<file path="config.mk">
export PLATFORM = ihp-sg13g2
export DESIGN_NAME = counter_scan_ctrl
export DESIGN_NICKNAME = d
export VERILOG_FILES = /design/src/rtl/counter_scan_ctrl.sv
export SDC_FILE = /design/constraint.sdc
export NUM_CORES = 1
export LEC_CHECK = 0
export BUFFER_PORTS_ARGS = -buffer_cell sg13g2_buf_2
export CORE_UTILIZATION = 35
export CTS_BUF_LIST = sg13g2_buf_8
export DETAILED_ROUTE_END_ITERATION = 16
export PLACE_DENSITY = 0.64
export SLEW_MARGIN = 20
export SYNTH_ARGS = -nofsm -noshare
export SYNTH_HDL_FRONTEND = slang
export SYNTH_SLANG_ARGS = --single-unit
</file>
<file path="constraint.sdc">
create_clock -name i_clk -period 3.31 [get_ports i_clk]
set_clock_uncertainty 0.05 [all_clocks]
set_input_delay 0.662 -clock i_clk [delete_from_list [all_inputs] [get_ports i_clk]]
set_output_delay 0.662 -clock i_clk [all_outputs]
set_load 0.01 [all_outputs]
</file>
<file path="src/rtl/counter_scan_ctrl.sv">
// counter_scan_ctrl
// Sequencing controller for a 4-bit loadable up/down counter. A START in IDLE
// latches LO/HI/PASSES, loads LO into the counter, then ping-pongs the counter
// LO->HI->LO for the programmed number of passes (0 means 16).
//
// Ports:
//   i_clk       rising-edge clock, shared with the counter
//   i_mr        synchronous active-high reset
//   i_start     scan request, sampled only in IDLE
//   i_abort     cancel the scan in progress (LOAD/UP/DOWN only)
//   i_lo/i_hi   scan bounds, latched at START
//   i_passes    pass count, latched at START (0 = 16)
//   i_qn/i_co   counter value and wrap flag
//   o_load      counter load, active-low
//   o_en        counter enable
//   o_updn      counter direction, 0 = up, 1 = down
//   o_d         counter load data (latched LO)
//   o_busy      scan in progress
//   o_done      one-cycle completion pulse
//   o_err       sticky error (LO>HI reject or counter overshoot)
//   o_pass_cnt  index of the current pass
module counter_scan_ctrl (
    input  logic       i_clk,
    input  logic       i_mr,
    input  logic       i_start,
    input  logic       i_abort,
    input  logic [3:0] i_lo,
    input  logic [3:0] i_hi,
    input  logic [3:0] i_passes,
    input  logic [3:0] i_qn,
    input  logic       i_co,
    output logic       o_load,
    output logic       o_en,
    output logic       o_updn,
    output logic [3:0] o_d,
    output logic       o_busy,
    output logic       o_done,
    output logic       o_err,
    output logic [3:0] o_pass_cnt
);

    localparam logic [2:0] S_IDLE = 3'd0;
    localparam logic [2:0] S_LOAD = 3'd1;
    localparam logic [2:0] S_UP   = 3'd2;
    localparam logic [2:0] S_DOWN = 3'd3;
    localparam logic [2:0] S_FIN  = 3'd4;

    logic [2:0] r_state;
    logic [3:0] r_lo;
    logic [3:0] r_hi;
    logic [4:0] r_target;
    logic [4:0] r_pass;
    logic       r_err;

    logic [2:0] w_next;
    logic       w_accept;
    logic       w_set_err;
    logic       w_pass_inc;
    logic       w_load;
    logic       w_en;
    logic       w_updn;
    logic       w_busy;
    logic       w_done;

    // Mealy decode: EN is computed from the live QN so the counter steps on
    // the same edge that the compare decides the next state.
    always_comb begin
        w_next     = r_state;
        w_accept   = 1'b0;
        w_set_err  = 1'b0;
        w_pass_inc = 1'b0;
        w_load     = 1'b1;
        w_en       = 1'b0;
        w_updn     = 1'b0;
        w_busy     = 1'b0;
        w_done     = 1'b0;
        case (r_state)
            S_IDLE: begin
                if (i_start) begin
                    w_accept = 1'b1;
                    w_next   = (i_lo > i_hi) ? S_FIN : S_LOAD;
                end
            end
            S_LOAD: begin
                w_busy = 1'b1;
                if (i_abort) begin
                    w_next = S_IDLE;
                end else begin
                    w_load = 1'b0;
                    w_next = S_UP;
                end
            end
            S_UP: begin
                w_busy = 1'b1;
                w_updn = 1'b0;
                if (i_abort) begin
                    w_next = S_IDLE;
                end else if (i_co) begin
                    w_set_err = 1'b1;
                    w_next    = S_FIN;
                end else begin
                    w_en = (i_qn != r_hi);
                    if (i_qn == r_hi) w_next = S_DOWN;
                end
            end
            S_DOWN: begin
                w_busy = 1'b1;
                w_updn = 1'b1;
                if (i_abort) begin
                    w_next = S_IDLE;
                end else if (i_co) begin
                    w_set_err = 1'b1;
                    w_next    = S_FIN;
                end else begin
                    w_en = (i_qn != r_lo);
                    if (i_qn == r_lo) begin
                        if (r_pass + 5'd1 == r_target) begin
                            w_next = S_FIN;
                        end else begin
                            w_pass_inc = 1'b1;
                            w_next     = S_UP;
                        end
                    end
                end
            end
            S_FIN: begin
                w_done = 1'b1;
                w_next = S_IDLE;
            end
            default: w_next = S_IDLE;
        endcase
    end

    always_ff @(posedge i_clk) begin
        if (i_mr) begin
            r_state  <= S_IDLE;
            r_lo     <= 4'd0;
            r_hi     <= 4'd0;
            r_target <= 5'd0;
            r_pass   <= 5'd0;
            r_err    <= 1'b0;
        end else begin
            r_state <= w_next;
            if (w_accept) begin
                r_lo     <= i_lo;
                r_hi     <= i_hi;
                // A programmed count of 0 stands for the full 16 passes.
                r_target <= (i_passes == 4'd0) ? 5'd16 : {1'b0, i_passes};
                r_pass   <= 5'd0;
                r_err    <= (i_lo > i_hi);
            end else if (w_set_err) begin
                r_err <= 1'b1;
            end
            if (w_pass_inc) r_pass <= r_pass + 5'd1;
        end
    end

    assign o_load     = w_load;
    assign o_en       = w_en;
    assign o_updn     = w_updn;
    assign o_d        = r_lo;
    assign o_busy     = w_busy;
    assign o_done     = w_done;
    assign o_err      = r_err;
    assign o_pass_cnt = r_pass[3:0];

endmodule

</file>
# Word-level counts from Yosys, hierarchy flattened
# Index checks and enable logic that the tools add are counted.
op_classes:
  mul: 0
  n_shift: 0
  n_reduce_logical: 7
  n_lt_le_gt_ge: 1
  add_sub_neg: 1
  div: 0
  n_eq_ne: 12
  mux: 36
  bitwise_logic: 0
op_table:
  columns: ["cell", "count"]
  rows:
  - ["$mux W3", 9]
  - ["$mux W1", 21]
  - ["$mux W5", 3]
  - ["$pmux W3 S4", 1]
  - ["$eq A4 B4 Y1", 2]
  - ["$ne A4 B4 Y1", 2]
  - ["$ne A4 B4 Y1 const B", 2]
  - ["$eq A3 B2 Y1 const B", 2]
  - ["$add A5 B1 Y5 const B", 1]
  - ["$eq A5 B5 Y1", 1]
  - ["$gt A4 B4 Y1", 1]
  - ["$logic_not A4 Y1", 1]
  - ["$reduce_bool A2 Y1", 2]
  - ["$eq A3 B1 Y1 const B", 1]
  - ["$eq A3 B3 Y1 const B", 1]
  - ["$logic_not A3 Y1", 1]
  - ["$reduce_and A3 Y1", 1]
  - ["$reduce_or A3 Y1", 1]
  - ["$mux W2", 1]
  - ["$ne A2 B2 Y1 const B", 1]
  - ["$pmux W1 S2", 1]
  - ["$reduce_or A2 Y1", 1]
totals:
  rom_bits: 0
  output_inout_bits: 14
  n_memories: 0
  word_cells: 63
  mem_bits_rw: 0
  latchBits: 0
  regBits: 22
  input_bits: 21

# Longest topological paths before layout
logic_depth:
  ltp_word: 8
  mapped_depth: 7
  depth_no_buf: 6

# Worst setup path after synthesis
# Ideal clock, no wire load.
synth_path:
  path_kind: "input to output"
  startpoint: "in i_qn[3]"
  endpoint: "out o_en"
  required_ps: 2598
  t_arrival_ps: 1177
  n_path_buf: 0
  cell_stages: 5
  setup_slack_ps: 1421
  cell_sequence: "xor2_1 -> nor4_1 -> nand2_1 -> o21ai_1 -> nor4_1"
synth_between:
  elab_chain_cells: 4
  word_cells_on_any_way: 7
  classes_between: "2 x eq/ne; 5 x mux"
synth_lines:
  columns: ["item", "line", "source"]
  rows:
  - ["start: declaration", "30", "input logic [3:0] i_qn,"]
  - ["$ne A4 B4 Y1 (on tied branches)", "115, 102", null]
  - ["$mux W1 (on tied branches)", "111, 98", null]
  - ["$mux W1 (on tied branches)", "109, 96", null]
  - ["$pmux W1 S2 (*)", "77", "case (r_state)"]
  - ["end: declaration", "33", "output logic o_en,"]
# Every way passes the cells marked *; elsewhere a longest branch is shown, timed or not.

# Worst setup path in the final report
# Ends and elaborated chain as after synthesis.

==> metrics.yaml <==
outcome:
  status: "finished clean"
worst_setup_path:
  required_ns: 2.60
  cp.depth: 7
  path_class: "in2out"
  startpoint_type: "input port"
  crit_path_end_kind: "output port"
  worst_setup_path_startpoint: "i_qn[3]"
  ff2ff_setup_slack_ns: 1.87
  cp_slowest_cell: "nor4_1"
  r2r_cells: 7
  crit_path_cell_trace: "buf_2, xor2_1, nor4_1, nand2_1, o21ai_1, nor4_1, buf_2"
  crit_path_end: "o_en"
  worstPathArrival_ns: 1.41
  crit-reg2reg-launch: "r_pass[1]"
  crit_path_max_fanout: 3
  path_buf_inv: 2
  rr_endpoint: "r_pass[0]"
  slowest_delay_ns: 0.22
  cp_top_family: "simple AND/OR/NAND/NOR gates"
yosys:
  ys.flop_type: "dfrbpq_1"
  yosysTopAreaCell: "dfrbpq_1"
  synth_top_area_share_pct: 43.4
  synth.area.top_cells: "dfrbpq_1, nand2_1, a21oi_1"
  syn_inst: 172
  ys_types: 30
  yosys_warnings: 1
  synth.ff_latch_count: 22
  syn-cell-area_um2: 2480
  avgSynthCellArea_um2: 14.4
  synth_seq_area_share_pct: 43.4
timing:
  drv_fanout: 0
  relSlewSlack_pct: 87.7
  rsz0062_at_grt: "false"
  tightestPinTransition_ns: 0.308
  max_freq_ghz: 0.471
  hold_ws_ns: 0.252
  min_period_ns: 2.12
  setup_viol: 0
  finalHoldViolCount: 0
  post-route-period-util_pct: 64.2
  worst_slack_ns: 1.19
  finalMaxSlewViolations: 0
  fin_setup_tns_ns: 0
drt:
  firstDrtPassIters: 4
  wl_metal2_um: 2460
  post_drt_wl_per_cell_um: 20.5
  wirelength_um: 4750
  drc: 0
  wl_metal4_um: 107
  wl_metal3_um: 2180
  vias_per_cell: 5.52
  ant_nets: 0
  vias: 1280
  highest_layer: "Metal4"
  drt-initial-drc-count: 51
placed_design:
  io_buffers: 34
  dp_cells: 225
  placed_area_um2: 2920
  hpwl_um: 3860
  place_congestion: 0.502
  post-place-ws_ns: 1.19
layout:
  syn_to_final_growth_pct: 22.9
  final_cell_count_no_fill: 232
  nFillCells: 429
  design_area_um2: 3050
  layout_common_cells: "nand2_1, buf_2, dfrbpq_1, tiehi, a21oi_1"
  antenna_cells: 0
  final_common_cell: "nand2_1"
  fin_util_pct: 46.0
  drive_above_1_share_pct: 18.5
  layout.nets: 253
cts:
  htreeDepth: 2
  clk_pin_slew_ns: 0.03
  root_buffer: "buf_8"
  cts_max_path_buffers: 2
  cts_setup_buffers: 0
  clkLatencyLatePin_ns: 0.14
  hold_buffers: 0
  cts.sinks: 22
  cts_tree: "built"
  cts_resized: 0
  cts_buffers: 5
power_and_ir_drop:
  seq_power_share_pct: 59.5
  power_frac_comb_pct: 13.5
  p_sw_share_pct: 19.1
  p_int_mw: 0.534
  switching_power_mw: 0.126
  power_density_nw_per_um2: 217
  p_leak_nw: 233
  finalPower_mw: 0.660
  ir_drop_mv: 3.77
  pwr-share-clk_pct: 27.0
die:
  die_area_um2: 14200
  core_um2: 6630
  rows: 21
  boundaryPins: 35
  taps: 0
  die_h_um: 119
  initial_core_util_pct: 37.4
  dieWidth_um: 119
global_routing:
  grt_use_total_pct: 4.83
  grt-ovfl-total: 0
  antenna_found_initial: 0
  grt_pass1_wl_um: 7620
  grt_max_degree: 9
  first_global_vias: 1282
run:
  cap_violations: 0
hold_path:
  min_path_cells: 2
  hold_path.class: "reg2reg"
## power by group through the flow
stage	Combinational (mW)	Sequential, mW	Clock, mW
3_5_place_dp	0.0887	0.396	0
6_report	0.0891	0.393	0.178
3_3_place_gp	0.0881	0.396	0
5_1_grt	0.0998	0.395	0.197
2_1_floorplan	0.0587	0.394	0
4_1_cts	0.0890	0.393	0.185
## cells in the mapped netlist (2+ instances only)
cell / instances
inv_1: 9
a221oi_1: 5
o21ai_1: 11
nand4_1: 2
dfrbpq_1: 22
nand3_1: 2
a21oi_1: 16
buf_2: 4
nand2_1: 38
mux2_1: 2
nor2b_1: 3
xnor2_1: 6
and2_1: 3
buf_1: 6
nor2_1: 9
nor4_1: 5
nand2b_1: 4
xor2_1: 8
nor3_1: 6
## logic make-up (layout without fill, tap and decap cells)
kind of cell    after synthesis  in the layout  share of synthesized area (%)
compound gates               35             35                           14.3
flops                        22             22                           43.4
simple gates                 79             79                           27.1
xor+xnor                     14             14                           8.19
mux                           2              2                           1.46
buf+inv                      19             58                           5.19
other cells                   1             22                          0.292
## state kept, by name, summed over array words and instances (netlist names)
signal / count
r_pass: 5
r_hi: 4
r_state: 3
o_d: 4
r_target: 5
o_err: 1
## cell type report
cell class              instances  area [um^2]  area share [%]
clock buffers                   5          118            3.87
clock inverters                 2         10.9           0.357
inverters                       9         49.0            1.61
multi-input cells             130         1270            41.6
flip-flops and latches         22         1080            35.3
tie cells                      22          160            5.23
repair buffers                 42          367            12.0
## worst min-delay path: cells and delay by family, from the launching register on
kind	cells	cell delay, ns
flip-flops	1	0.18
AO/OA/AOI/OAI	1	0.05
AND/OR/NAND/NOR	1	0.04
## how the worst min path moves through the flow
stage / slack, ns / endpoint / from
floorplan: 0.23 / r_target[0] / r_target[0]
global placement: 0.24 / r_target[0] / r_target[0]
detailed placement: 0.25 / r_target[0] / r_target[0]
CTS: 0.26 / r_target[0] / r_target[0]
global route: 0.27 / r_hi[1] / r_hi[1]
finish: 0.25 / r_target[0] / r_target[0]
## metal layers
layer,track usage (%),vias to the layer above
Metal3,7.90,22
Metal1,-,699
Metal5,0,-
Metal4,0,0
Metal2,11.9,559
(Power assumes the default switching activity.)
